===== config.mk =====
export PLATFORM = ihp-sg13g2
export DESIGN_NAME = seq_chunk_adder
export DESIGN_NICKNAME = d
export VERILOG_FILES = /design/src/rtl/seq_chunk_adder.sv
export SDC_FILE = /design/constraint.sdc
export NUM_CORES = 1
export LEC_CHECK = 0
export CAP_MARGIN = 20
export CELL_PAD_IN_SITES_DETAIL_PLACEMENT = 1
export CELL_PAD_IN_SITES_GLOBAL_PLACEMENT = 2
export CORE_MARGIN = 25
export CORE_UTILIZATION = 40
export CTS_BUF_LIST = sg13g2_buf_4 sg13g2_buf_8
export DETAILED_ROUTE_END_ITERATION = 8
export DONT_BUFFER_PORTS = 1
export PLACE_DENSITY = 0.76
export SETUP_SLACK_MARGIN = 0.1
export SYNTH_ARGS = -nofsm -noshare
export SYNTH_HDL_FRONTEND = slang
export SYNTH_SLANG_ARGS = --single-unit

===== constraint.sdc =====
create_clock -name clk -period 1.7 [get_ports clk]
set_input_delay 0 -clock clk [delete_from_list [all_inputs] [get_ports clk]]
set_output_delay 0 -clock clk [all_outputs]
set_load 0.03 [all_outputs]

===== src/rtl/seq_chunk_adder.sv =====
// ============================================================================
// seq_chunk_adder: multi-cycle add/subtract, CHUNK bits per clock, LSB first.
// Revision: 1.0
// ============================================================================
`default_nettype none

module seq_chunk_adder #(
  parameter int WIDTH = 16,
  parameter int CHUNK = 4
) (
  input  logic             clk,
  input  logic             rst_n,
  input  logic             in_valid,
  output logic             in_ready,
  input  logic [WIDTH-1:0] a,
  input  logic [WIDTH-1:0] b,
  input  logic             cin,
  input  logic             sub,
  output logic             out_valid,
  input  logic             out_ready,
  output logic [WIDTH-1:0] sum,
  output logic             cout,
  output logic             ovf,
  output logic             busy
);

  localparam int NCH = WIDTH / CHUNK;
  localparam int KW  = (NCH > 1) ? $clog2(NCH) : 1;

  typedef enum logic [1:0] {
    IDLE = 2'd0,
    RUN  = 2'd1,
    DONE = 2'd2
  } state_t;

  state_t           state, state_next;
  logic [WIDTH-1:0] a_q, b_q, res_q, res_next;
  logic             carry;
  logic [KW-1:0]    k;
  logic [CHUNK-1:0] a_chunk, b_chunk, chunk_sum;
  logic             chunk_cout, msb_cin, last_chunk;

  assign in_ready   = (state == IDLE);
  assign out_valid  = (state == DONE);
  assign busy       = (state != IDLE);
  assign last_chunk = (k == KW'(NCH - 1));

  assign a_chunk = a_q[int'(k)*CHUNK +: CHUNK];
  assign b_chunk = b_q[int'(k)*CHUNK +: CHUNK];
  assign {chunk_cout, chunk_sum} = {1'b0, a_chunk} + {1'b0, b_chunk}
                                 + {{CHUNK{1'b0}}, carry};
  // Carry into the chunk MSB recovered from the sum bit: s = a ^ b ^ c_in.
  assign msb_cin = a_chunk[CHUNK-1] ^ b_chunk[CHUNK-1] ^ chunk_sum[CHUNK-1];

  always_comb begin
    res_next = res_q;
    res_next[int'(k)*CHUNK +: CHUNK] = chunk_sum;
  end

  always_ff @(posedge clk or negedge rst_n) begin
    if (!rst_n) begin
      state <= IDLE;
    end else begin
      state <= state_next;
    end
  end

  always_comb begin
    state_next = state;
    case (state)
      IDLE:    if (in_valid)   state_next = RUN;
      RUN:     if (last_chunk) state_next = DONE;
      DONE:    if (out_ready)  state_next = IDLE;
      default:                 state_next = IDLE;
    endcase
  end

  always_ff @(posedge clk or negedge rst_n) begin
    if (!rst_n) begin
      a_q   <= '0;
      b_q   <= '0;
      res_q <= '0;
      carry <= 1'b0;
      k     <= '0;
      sum   <= '0;
      cout  <= 1'b0;
      ovf   <= 1'b0;
    end else begin
      case (state)
        IDLE: begin
          if (in_valid) begin
            // Subtraction as a + ~b + ~cin, so cout reads as "no borrow".
            a_q   <= a;
            b_q   <= sub ? ~b : b;
            carry <= sub ? ~cin : cin;
            k     <= '0;
          end
        end
        RUN: begin
          res_q <= res_next;
          carry <= chunk_cout;
          k     <= k + KW'(1);
          if (last_chunk) begin
            sum  <= res_next;
            cout <= chunk_cout;
            ovf  <= chunk_cout ^ msb_cin;
          end
        end
        default: ;
      endcase
    end
  end

endmodule

`default_nettype wire


Word level (Yosys, flattened, before mapping) --
Index checks and enable logic that the tools add are counted.
Storage, ports and cells: bits in registers 71, input port bits 38
Cells by class: multiplexer cells 11, $add $sub $neg 4, shift-type cells 4, equality and inequality tests 6, reductions and logical operators 7, bitwise gates (word level) 5
Operator list (count):
- negator 4 -> 33 bit | 1
- variable shift 4 x 33 -> 16 bit, first input constant | 1
- indexed part select 4 x 33 -> 16 bit | 1
- indexed part select 16 x 5 -> 4 bit | 2
- bitwise mux 16 bit | 1
- 2-to-1 mux 16 bit | 1
- inverter 16 bit | 1
- 2-to-1 mux 2 bit | 4
- case mux 2 bit (3 select lines) | 1
- AND reduction 2 bit | 3
- adder 4 x 4 -> 5 bit | 1
- adder 5 x 1 -> 5 bit | 1
- equality test 2 bit, second input constant | 2
- != test 2 bit, second input constant | 2
- case mux 2 bit (2 select lines) | 1
- nonzero test 2 bit | 2
- AND reduction 3 bit | 1
- XOR 1 bit | 3
- adder 2 x 1 -> 2 bit, second input constant | 1
- equality test 2 x 1 -> 1 bit, second input constant | 1
- logical NOT 2 bit | 1
- 2-to-1 mux 1 bit | 2
- != test 2 x 1 -> 1 bit, second input constant | 1
- case mux 1 bit (2 select lines) | 1
- inverter 1 bit | 1

Depth between registers and ports, before layout --
Gate-level depths: netlist (run 1).
depth after elaboration 5, depth in mapped cells 8, depth with buffers taken out 6

Least setup slack after synthesis (run 1) --
OpenSTA, ideal clock, no wires.
path type flip-flop to flip-flop, from reg k[0], to reg res_q[11], required time 1.562 ns, stages on the path, launching flop included 8, slack 0.434 ns, data arrival time 1.128 ns, buffers on the path 2, setup time 0.138 ns, cells stage by stage dfrbpq_1 buf_16 buf_16 mux4_1 xnor2_1 xnor2_1 nor2_1 a221oi_1
On the way: longest elaborated chain between the ends 5, elaborated cells on any way between the ends 8
RTL lines:
- start: declaration | RTL line 39 | logic [KW-1:0] k;
- start signal: assignment | RTL line 102 | k <= k + KW'(1);
- indexed part select 16 x 5 -> 4 bit (on tied branches) | RTL line 48, 49
- adder 4 x 4 -> 5 bit | RTL line 50 | assign {chunk_cout, chunk_sum} = {1'b0, a_chunk} + {1'b0, b_chunk}
- adder 5 x 1 -> 5 bit | RTL line 51 | + {{CHUNK{1'b0}}, carry};
- indexed part select 4 x 33 -> 16 bit | RTL line 57 | res_next[int'(k)*CHUNK +: CHUNK] = chunk_sum;
- bitwise mux 16 bit * | RTL line 57
- end signal: assignment | RTL line 100 | res_q <= res_next;
- end: declaration | RTL line 37 | logic [WIDTH-1:0] a_q, b_q, res_q, res_next;
Mark *: on every way between the ends. The rest lies on a longest branch, timed or not. A chain may end at the register's enable or synchronous reset.

Final worst setup path (run 1) --
from reg k[0], to reg sum[14]
On the way: longest elaborated chain between the ends 5, elaborated cells on any way between the ends 10
RTL lines:
- indexed part select 16 x 5 -> 4 bit (on tied branches) | RTL line 48, 49
- adder 4 x 4 -> 5 bit | RTL line 50
- adder 5 x 1 -> 5 bit | RTL line 51
- indexed part select 4 x 33 -> 16 bit | RTL line 57
- bitwise mux 16 bit | RTL line 57
- end signal: assignment | RTL line 104 | sum <= res_next;
- end: declaration | RTL line 21 | output logic [WIDTH-1:0] sum,
Several ways; a longest one is shown, not always the timed one.

==> impl_metrics.csv, run 1 <==
group,metric,value,unit
run_status,status,"finished with violations",
run_status,violations,"fanout limit",
timing,fin_crit_sh,87.99,%
global_routing,grt_pass1_wl,17280,um
yosys,ys_seq_area_share,56.87,%
drt,drt-metal2-wl,6438,um
timing,slew_headroom,86.48,%
yosys,yosys_warnings,1,
finish,multi_input_area,2232,um2
global_routing,grt_max_degree,68,
worst_setup_path,r2r_cells,7,
finish,nets,378,
timing,rsz0062_at_grt,"true",
drt,wl_metal3,4633,um
worst_setup_path,r2r_end,"sum[14]",
die,die_y,170.1,um
worst_setup_path,path_class,"flip-flop to flip-flop",
worst_setup_path,critPathArrivalTime,1710,ps
yosys,syn_avg_cell_area,22.28,um2
finish,drive_above_1_share,6.838,%
hold_path,worstHoldPathType,"input port to flip-flop",
hold_path,hold_start,"a[11]",
die,start_util,41.21,%
die,n_tap_cell,0,
yosys,yosys-top-cells-count,"dfrbpq_1, mux2_1, o21ai_1, xnor2_1, nand2_1",
finish,synthToLayoutAreaGrowth,24.21,%
die,die-area,28940,um2
yosys,yosysTopAreaCell,"dfrbpq_1",
drt,avgViaCountPerCell,5.952,
clock_network,cts_buffers,17,
power,powerDensity,1027,nW/um2
worst_setup_path,r2r-start,"k[0]",
clock_network,htreeDepth,4,
placement,dp_cells,261,
finish,regArea,3282,um2
power,ir_drop,12.98,mV
worst_setup_path,crit_required,1910,ps
global_routing,grtUsageTotal,5.509,%
clock_network,cts.sinks,67,
finish,fillCellCount,831,
yosys,ys_top_cells_by_area,"dfrbpq_1, mux2_1, xnor2_1",
clock_network,cts_buffer_depth,2,
hold_path,hold_depth,2,
yosys,yosysTopAreaCellShare,56.87,%
yosys,synthFlopType,"dfrbpq_1",
hold_path,worstHoldEndpoint,"a_q[11]",
timing,drv_fanout,2,
global_routing,grt_overflow_total,0,
worst_setup_path,critical_path.max_fanout,8,
timing,timing.fmax,668.5,MHz
yosys,syn-cell-area,5772,um2
yosys,syn_inst,259,
drt,wl_metal4,74,um
die,fp-row-count,31,
clock_network,cts_tree,"built",
drt,drt_pass1_iterations,4,
drt,wl_per_cell,31.75,um
timing,skew,2.162,ps
clock_network,clk_latency,330,ps
timing,tightest_slew,339.0,ps
placement,io_buffers,0,
finish,final_util,51.19,%
die,die-width,170.1,um
power,leakagePower,0.4630,uW
timing,final-hold-violation-count,0,
drt,dr_total_vias,2089,
placement,dp_hpwl,7446,um
worst_setup_path,cp-start-kind,"flip-flop",
worst_setup_path,rrSetupSlack,200,ps
timing,setup-tns-final,0,ps
clock_network,cts_root_buf,"buf_4",
worst_setup_path,crit_path_end_kind,"flip-flop",
yosys,yosys.cell_count.top_type,"dfrbpq_1",
yosys,synth_fp_nets,297,
drt,final_antenna_net_count,0,
drt,drt-initial-drc-count,147,
flow_run,cap_viol_max_count,0,
drt,wirelength,11150,um
timing,setup_viol_count_final,0,
yosys,synth-seq-cells,67,
finish,instances_no_fill,351,
placement,gp_congestion,0.4969,
timing,hold_ws,165.7,ps
die,core_area,14010,um2
die,io_pins,59,
global_routing,grt_pass1_vias,2366,
clock_network,clk_pin_slew_worst_paths,30,ps
finish,n_antenna_cell,0,
timing,fin_crit,1496,ps
global_routing,antenna_found_initial,0,
timing,drv_slew,0,
yosys,synth_cell_types,25,
drt,remaining_drc_errors,0,
[placed cells by master (no fill, tap or decap)]
cell type      count
a21oi_1            1
or2_2              1
mux2_1            39
nor2_1            15
nand2_1           22
nand3_1            2
xnor2_1           24
dfrbpq_1          67
a22oi_1            3
and2_1             2
nor4_1             1
inv_1             21
buf_8             17
o21ai_1           26
nor3_1             3
xor2_1             2
buf_16             1
nand2b_1           4
buf_4              2
buf_1             17
or3_1              2
or2_1              1
nor2b_1            3
a21o_1             2
buf_2              3
a221oi_1           6
dlygate4sd3_1     56
mux4_1             8
[registers in the layout (all words and copies together) (netlist names)]
name / flops
a_q: 16
b_q: 16
sum: 16
res_q: 12
k: 2
state: 2
carry: 1
cout: 1
ovf: 1
[logic make-up (layout without fill, tap and decap cells)]
logic type	after synthesis	count (layout)	share of synthesized area (%)
AOI/OAI and AO/OA	38	38	6.757
muxes	47	47	17.54
and+or+nand+nor	56	56	7.796
DFF	67	67	56.87
buffers and inverters	25	117	4.496
xor gates and xnor gates	26	26	6.539
[report_power, final]
group          switching [uW]  internal [uW]
Clock                     460            731
Combinational            1120           1300
Sequential                523           3230
[stage by stage]
stage	area [um2]	setup WS, ps	power (uW)
floorplan	5772	434.1	5516
global placement	5717	234.6	5923
finish	7169	204.1	7366
global route	7169	98.92	7846
detailed placement	5717	206.3	5974
CTS	7078	193.3	7325
[final cells by class]
type | count | area share [%]
multi-input cells | 167 | 31.13
clock inverters | 13 | 0.9871
inverters | 8 | 0.6074
repair buffers | 79 | 16.02
flip-flops and latches | 67 | 45.79
clock buffers | 17 | 5.467
[worst max path at each step]
stage / cells past startpoint / slack [ps] / from / to
after floorplan: 7 / 430 / k[0] / res_q[11]
after global placement: 6 / 230 / k[1] / res_q[11]
after detailed placement: 6 / 210 / k[0] / sum[14]
after CTS: 6 / 190 / k[0] / sum[14]
after global routing: 6 / 100 / k[0] / ovf
final: 7 / 200 / k[0] / sum[14]
[worst max-delay path, cell delays in order, from the launching register on]
cell,delay (ps)
dfrbpq_1,270
buf_8,150
mux4_1,290
o21ai_1,150
a21oi_1,170
xnor2_1,130
buf_2,100
mux2_1,110
[timing repair]
item / 4_1_cts / 5_1_grt
hold buffers: 55 / 2
gates resized for setup: 0 / 3
setup buffers: 0 / 3
endpoints found under the hold margin: 103 / 67
setup endpoints to repair: 0 / 9
[per-layer routing]
layer / global-route usage [%] / up-vias / part of all wire, %
Metal1: - / 1134 / -
Metal2: 14.67 / 944 / 58
Metal3: 8.111 / 11 / 42
Metal4: 0 / 0 / 0.66
Metal5: 0 / - / 0
Note: power is estimated with default switching activity, not from simulation.
==> run 2, diff against run 1 <==
Settings changed: CORE_MARGIN 25 to unset.
==> run 2 against run 1 <==
The run still ends with fanout limit unresolved. Sequential power barely moved. First-iteration DRC count decreased by 18%. Register-to-register slack gained 30 ps. Die area is 17% lower. Routed wire length decreased by 3.2%. Sequential share of layout area is 0.093 points higher. Setup slack better by 30 ps. Utilization decreased by 0.10 points. Global-route usage increased by 0.98 points. Critical path depth did not move.
==> impl_metrics.csv, run 2 (same netlist as run 1, synthesis figures left out) <==
group,metric,value,unit
worst_setup_path,crit_family,"multiplexers",
clock_network,clk_pin_slew_worst_paths,30,ps
worst_setup_path,critPathArrivalTime,1680,ps
timing,timing.fmax,682.3,MHz
global_routing,grt_use_metal4,0,%
die,fp-row-count,31,
timing,slew_headroom,86.89,%
timing,setup_ws,234.3,ps
clock_network,cts_buffers,17,
worst_setup_path,cpMaxStageDelayCell,"mux4_1",
clock_network,cts.sinks,67,
drt,avgViaCountPerCell,6.189,
die,io_pins,59,
drt,dr_total_vias,2160,
finish,final_common_cell,"dfrbpq_1",
timing,skew,4.699,ps
worst_setup_path,critical_path.max_fanout,6,
hold_path,worstHoldEndpoint,"b_q[15]",
power,leakagePower,0.4604,uW
run_status,violations,"fanout limit",
placement,gp_congestion,0.4976,
drt,remaining_drc_errors,0,
global_routing,grt_util_metal2,16.94,%
worst_setup_path,r2r_cells,7,
drt,drt_pass1_iterations,4,
global_routing,grt_max_degree,68,
global_routing,grtUsageTotal,6.493,%
clock_network,clk_latency,330,ps
worst_setup_path,cp-start-kind,"flip-flop",
worst_setup_path,crit_buf_inv,2,
drt,final_antenna_net_count,0,
drt,drt-initial-drc-count,121,
power,ir_drop,15.49,mV
worst_setup_path,critPathMaxStageDelay,340,ps
hold_path,hold_start,"in_valid",
worst_setup_path,crit_required,1910,ps
worst_setup_path,r2r_end,"sum[14]",
global_routing,grt_use_metal3,9.863,%
timing,setup-tns-final,0,ps
drt,wl_per_cell,30.91,um
timing,setup_viol_count_final,0,
placement,io_buffers,0,
clock_network,cts_tree,"built",
timing,final-hold-violation-count,0,
placement,place_ws,202.9,ps
worst_setup_path,crit_top_cell,"buf_2",
flow_run,cap_viol_max_count,0,
timing,rsz0062_at_grt,"false",
die,start_util,41.21,%
run_status,status,"finished with violations",
finish,top_regs,"a_q x16, b_q x16, sum x16",
worst_setup_path,rrSetupSlack,230,ps
hold_path,hold_depth,3,
finish,nets,376,
clock_network,cts_root_buf,"buf_4",
global_routing,grt_overflow_total,0,
finish,final_util,51.08,%
clock_network,cts_buffer_depth,2,
die,die-width,155.1,um
worst_setup_path,crit_path_end_kind,"flip-flop",
global_routing,grt_pass1_vias,2437,
worst_setup_path,crit_chain,"buf_2 > mux4_1 > a22oi_1 > a21oi_1 > xnor2_1 > buf_2 > mux2_1",
die,core_area,14010,um2
global_routing,busiest_layer,"Metal2",
worst_setup_path,path_class,"flip-flop to flip-flop",
timing,drv_fanout,2,
timing,fin_crit_sh,86.22,%
timing,drv_slew,0,
finish,synthToLayoutAreaGrowth,23.95,%
die,n_tap_cell,0,
timing,hold_ws,2.377,ps
finish,n_antenna_cell,0,
hold_path,worstHoldPathType,"input port to flip-flop",
placement,dp_hpwl,6821,um
power,powerDensity,1028,nW/um2
worst_setup_path,r2r-start,"k[0]",
die,die_y,155.1,um
global_routing,grt_pass1_wl,17180,um
power,power,7356,uW
timing,tightest_slew,328.7,ps
finish,drive_above_1_share,7.450,%
die,die-area,24060,um2
drt,wirelength,10790,um
clock_network,htreeDepth,4,
timing,fin_crit,1466,ps
finish,mostFrequentLayoutCells,"dfrbpq_1, dlygate4sd3_1, mux2_1",
global_routing,antenna_found_initial,0,
[run 2: worst max path at each step]
stage,start,to,slack [ps],cells after the start
CTS,state[0],b_q[3],150,7
global route,state[0],b_q[3],120,7
finish,k[0],sum[14],230,7
global placement,k[0],res_q[3],270,7
detailed placement,k[0],sum[14],200,6
floorplan,k[0],res_q[11],430,7
[run 2: through the flow]
stage	area, um2	instances
finish	7154	349
global route	7154	349
CTS	7062	344
detailed placement	5701	259
global placement	5701	259
floorplan	5772	259
[run 2: area by class of cell]
type	count	area, um2
multi-input combinational	167	2234
clock buffer	17	391.9
fill	835	6851
clock inverter	13	70.76
inverter	8	43.55
timing repair buffer	77	1132
sequential	67	3282
[run 2: worst reg2reg max path, delay by kind of cell, from the launching register on]
family | cells | stage delay [ps]
DFF | 1 | 180
muxes | 2 | 470
buffers and inverters | 2 | 270
xor gates and xnor gates | 1 | 120
AOI/OAI and AO/OA | 2 | 310
[run 2: report_power, final]
group          total [uW]  switching [uW]  internal (uW)
Combinational        2440            1150           1290
Sequential           3740             502           3230
Clock                1180             452            731
Total                7360            2100           5250
[run 2: repair_timing]
| item | in CTS | in global routing |
|---|---|---|
| hold buffers | 55 | 2 |
| setup buffers | 0 | 3 |
| resized for setup | 0 | 2 |
| endpoints found under the setup margin | 0 | 4 |
| hold endpoints to repair | 104 | 67 |
[run 2: metal layers]
layer	share of wire [%]	wire, um	vias up
Metal5	0	0	-
Metal2	56	6092	1017
Metal3	43	4623	10
Metal4	0.66	71	0
Metal1	-	-	1133
==> run 3, diff against run 2 <==
--- a/config.mk
+++ b/config.mk
@@ -9,4 +9,5 @@
 export CELL_PAD_IN_SITES_DETAIL_PLACEMENT = 1
 export CELL_PAD_IN_SITES_GLOBAL_PLACEMENT = 2
+export CORE_MARGIN = 20
 export CORE_UTILIZATION = 40
 export CTS_BUF_LIST = sg13g2_buf_4 sg13g2_buf_8
==> constraint.sdc (replaced) <==
create_clock -name clk -period 1.7 [get_ports clk]
set_input_delay 0.085 -clock clk [delete_from_list [all_inputs] [get_ports clk]]
set_output_delay 0.085 -clock clk [all_outputs]
set_load 0.03 [all_outputs]
==> run 3 against run 2 <==
The flow still finishes with violations (fanout limit). Non-clock buffer count fell by 8. Utilization fell by 0.91 points. Highest routed layer unchanged. Die area rose by 6.6%. Critical endpoint is now res_q[11]. Combinational power fell by 8.2%. Count of clock-buffer cells in the layout did not move.
==> impl_metrics.csv, run 3 (same netlist as run 1, synthesis figures left out) <==
group,metric,value,unit
run_status,status,"finished with violations",
run_status,violations,"fanout limit",
clock_network,htreeDepth,4,
drt,wl_per_cell,30.67,um
finish,drive_above_1_share,6.452,%
flow_run,cap_viol_max_count,0,
global_routing,grtUsageTotal,5.679,%
clock_network,cts.sinks,67,
finish,nets,368,
drt,wl_metal4,157,um
die,io_pins,59,
placement,io_buffers,0,
timing,setup-tns-final,0,ps
die,die_y,160.1,um
timing,rsz0062_at_grt,"false",
clock_network,cts_buffer_depth,2,
drt,final_antenna_net_count,0,
timing,tightest_slew,348.6,ps
clock_network,cts_setup_buffers,0,
die,start_util,41.21,%
timing,drv_fanout,2,
timing,fin_crit_sh,85.74,%
worst_setup_path,critical_path.max_fanout,7,
finish,instances_no_fill,341,
global_routing,grt_max_degree,68,
worst_setup_path,cp-start-kind,"flip-flop",
die,die-area,25640,um2
drt,drt_pass1_iterations,4,
worst_setup_path,crit_path_end_kind,"flip-flop",
worst_setup_path,crit_required,1900,ps
clock_network,cts_tree,"built",
drt,avgViaCountPerCell,6.035,
die,fp-row-count,31,
worst_setup_path,critPathArrivalTime,1650,ps
power,leakagePower,0.4636,uW
drt,wirelength,10460,um
finish,n_antenna_cell,0,
die,n_tap_cell,0,
finish,mostFrequentLayoutCells,"dfrbpq_1, dlygate4sd3_1, mux2_1",
drt,remaining_drc_errors,0,
global_routing,grt_pass1_wl,16030,um
placement,dp_cells,259,
timing,skew,3.239,ps
power,ir_drop,11.13,mV
drt,wl_metal3,4491,um
placement,dp_hpwl,7273,um
worst_setup_path,path_class,"flip-flop to flip-flop",
finish,final_area,7027,um2
finish,top_regs,"a_q x16, b_q x16, sum x16",
timing,setup_viol_count_final,0,
clock_network,clk_pin_slew_worst_paths,30,ps
die,core_area,14010,um2
die,die-width,160.1,um
hold_path,worstHoldPathType,"input port to flip-flop",
clock_network,clk_latency,340,ps
timing,fin_crit,1458,ps
clock_network,cts_buffers,17,
timing,timing.fmax,686.1,MHz
global_routing,antenna_found_initial,0,
drt,drt-initial-drc-count,107,
finish,synthToLayoutAreaGrowth,21.75,%
timing,slew_headroom,86.10,%
clock_network,cts_root_buf,"buf_4",
drt,dr_total_vias,2058,
global_routing,grt_pass1_vias,2312,
finish,fillCellCount,858,
timing,hold_ws,14.93,ps
placement,placed_area,5685,um2
finish,final_common_cell,"dfrbpq_1",
timing,drv_slew,0,
power,powerDensity,1026,nW/um2
placement,gp_congestion,0.5227,
drt,drt-metal2-wl,5809,um
timing,final-hold-violation-count,0,
global_routing,grt_overflow_total,0,
## run 3: stage by stage
| step | setup WS (ps) | power (uW) | util [%] |
|---|---|---|---|
| floorplan | 434.1 | 5516 | - |
| global placement | 161.1 | 5901 | 40.59 |
| detailed placement | 127.2 | 5954 | 40.59 |
| CTS | 116.7 | 7253 | 49.72 |
| global route | 142.8 | 7611 | 50.17 |
| finish | 242.5 | 7207 | 50.17 |
## run 3: path summary, 6_finish.rpt
kind,start,to,slack [ps],cells after the start
worst max-delay path,k[0],res_q[11],240,6
worst min-delay path,cin,carry,10,4
worst max register to register,k[0],res_q[11],240,6
worst min register to register,b_q[10],b_q[10],290,2
max in group asynchronous,rst_n,a_q[15],1200,2
min in group asynchronous,rst_n,a_q[10],440,2
## run 3: where the power goes
group          switching [uW]  internal [uW]
Combinational            1070           1170
Clock                     464            732
Sequential                535           3240
## run 3: layout make-up
class                   count  area (um2)  area share [%]
repair buffers             69        1007           14.33
clock buffers              17       391.9           5.577
clock inverters            13       70.76           1.007
flip-flops and latches     67        3284           46.73
multi-input cells         167        2230           31.73
inverters                   8       43.55          0.6197
## run 3: worst max-delay path: stages, from the launching register on
cell,delay (ps)
dfrbpq_2,280
buf_2,160
mux4_1,290
xnor2_1,210
xnor2_1,150
nor2_1,70
a221oi_1,150
## run 3: timing repair
| item | 4_1_cts | 5_1_grt |
|---|---|---|
| endpoints found under the hold margin | 101 | 67 |
| hold buffers | 50 | 2 |
| setup endpoints to repair | 0 | 10 |
| gates resized for setup | 0 | 1 |
## run 3: routing by layer
| metal | global-route usage (%) | share of wire (%) | vias up |
|---|---|---|---|
| Metal1 | - | - | 1113 |
| Metal2 | 14.52 | 56 | 926 |
| Metal3 | 8.744 | 43 | 19 |
| Metal4 | 0.1588 | 1.5 | 0 |
| Metal5 | 0 | 0 | - |
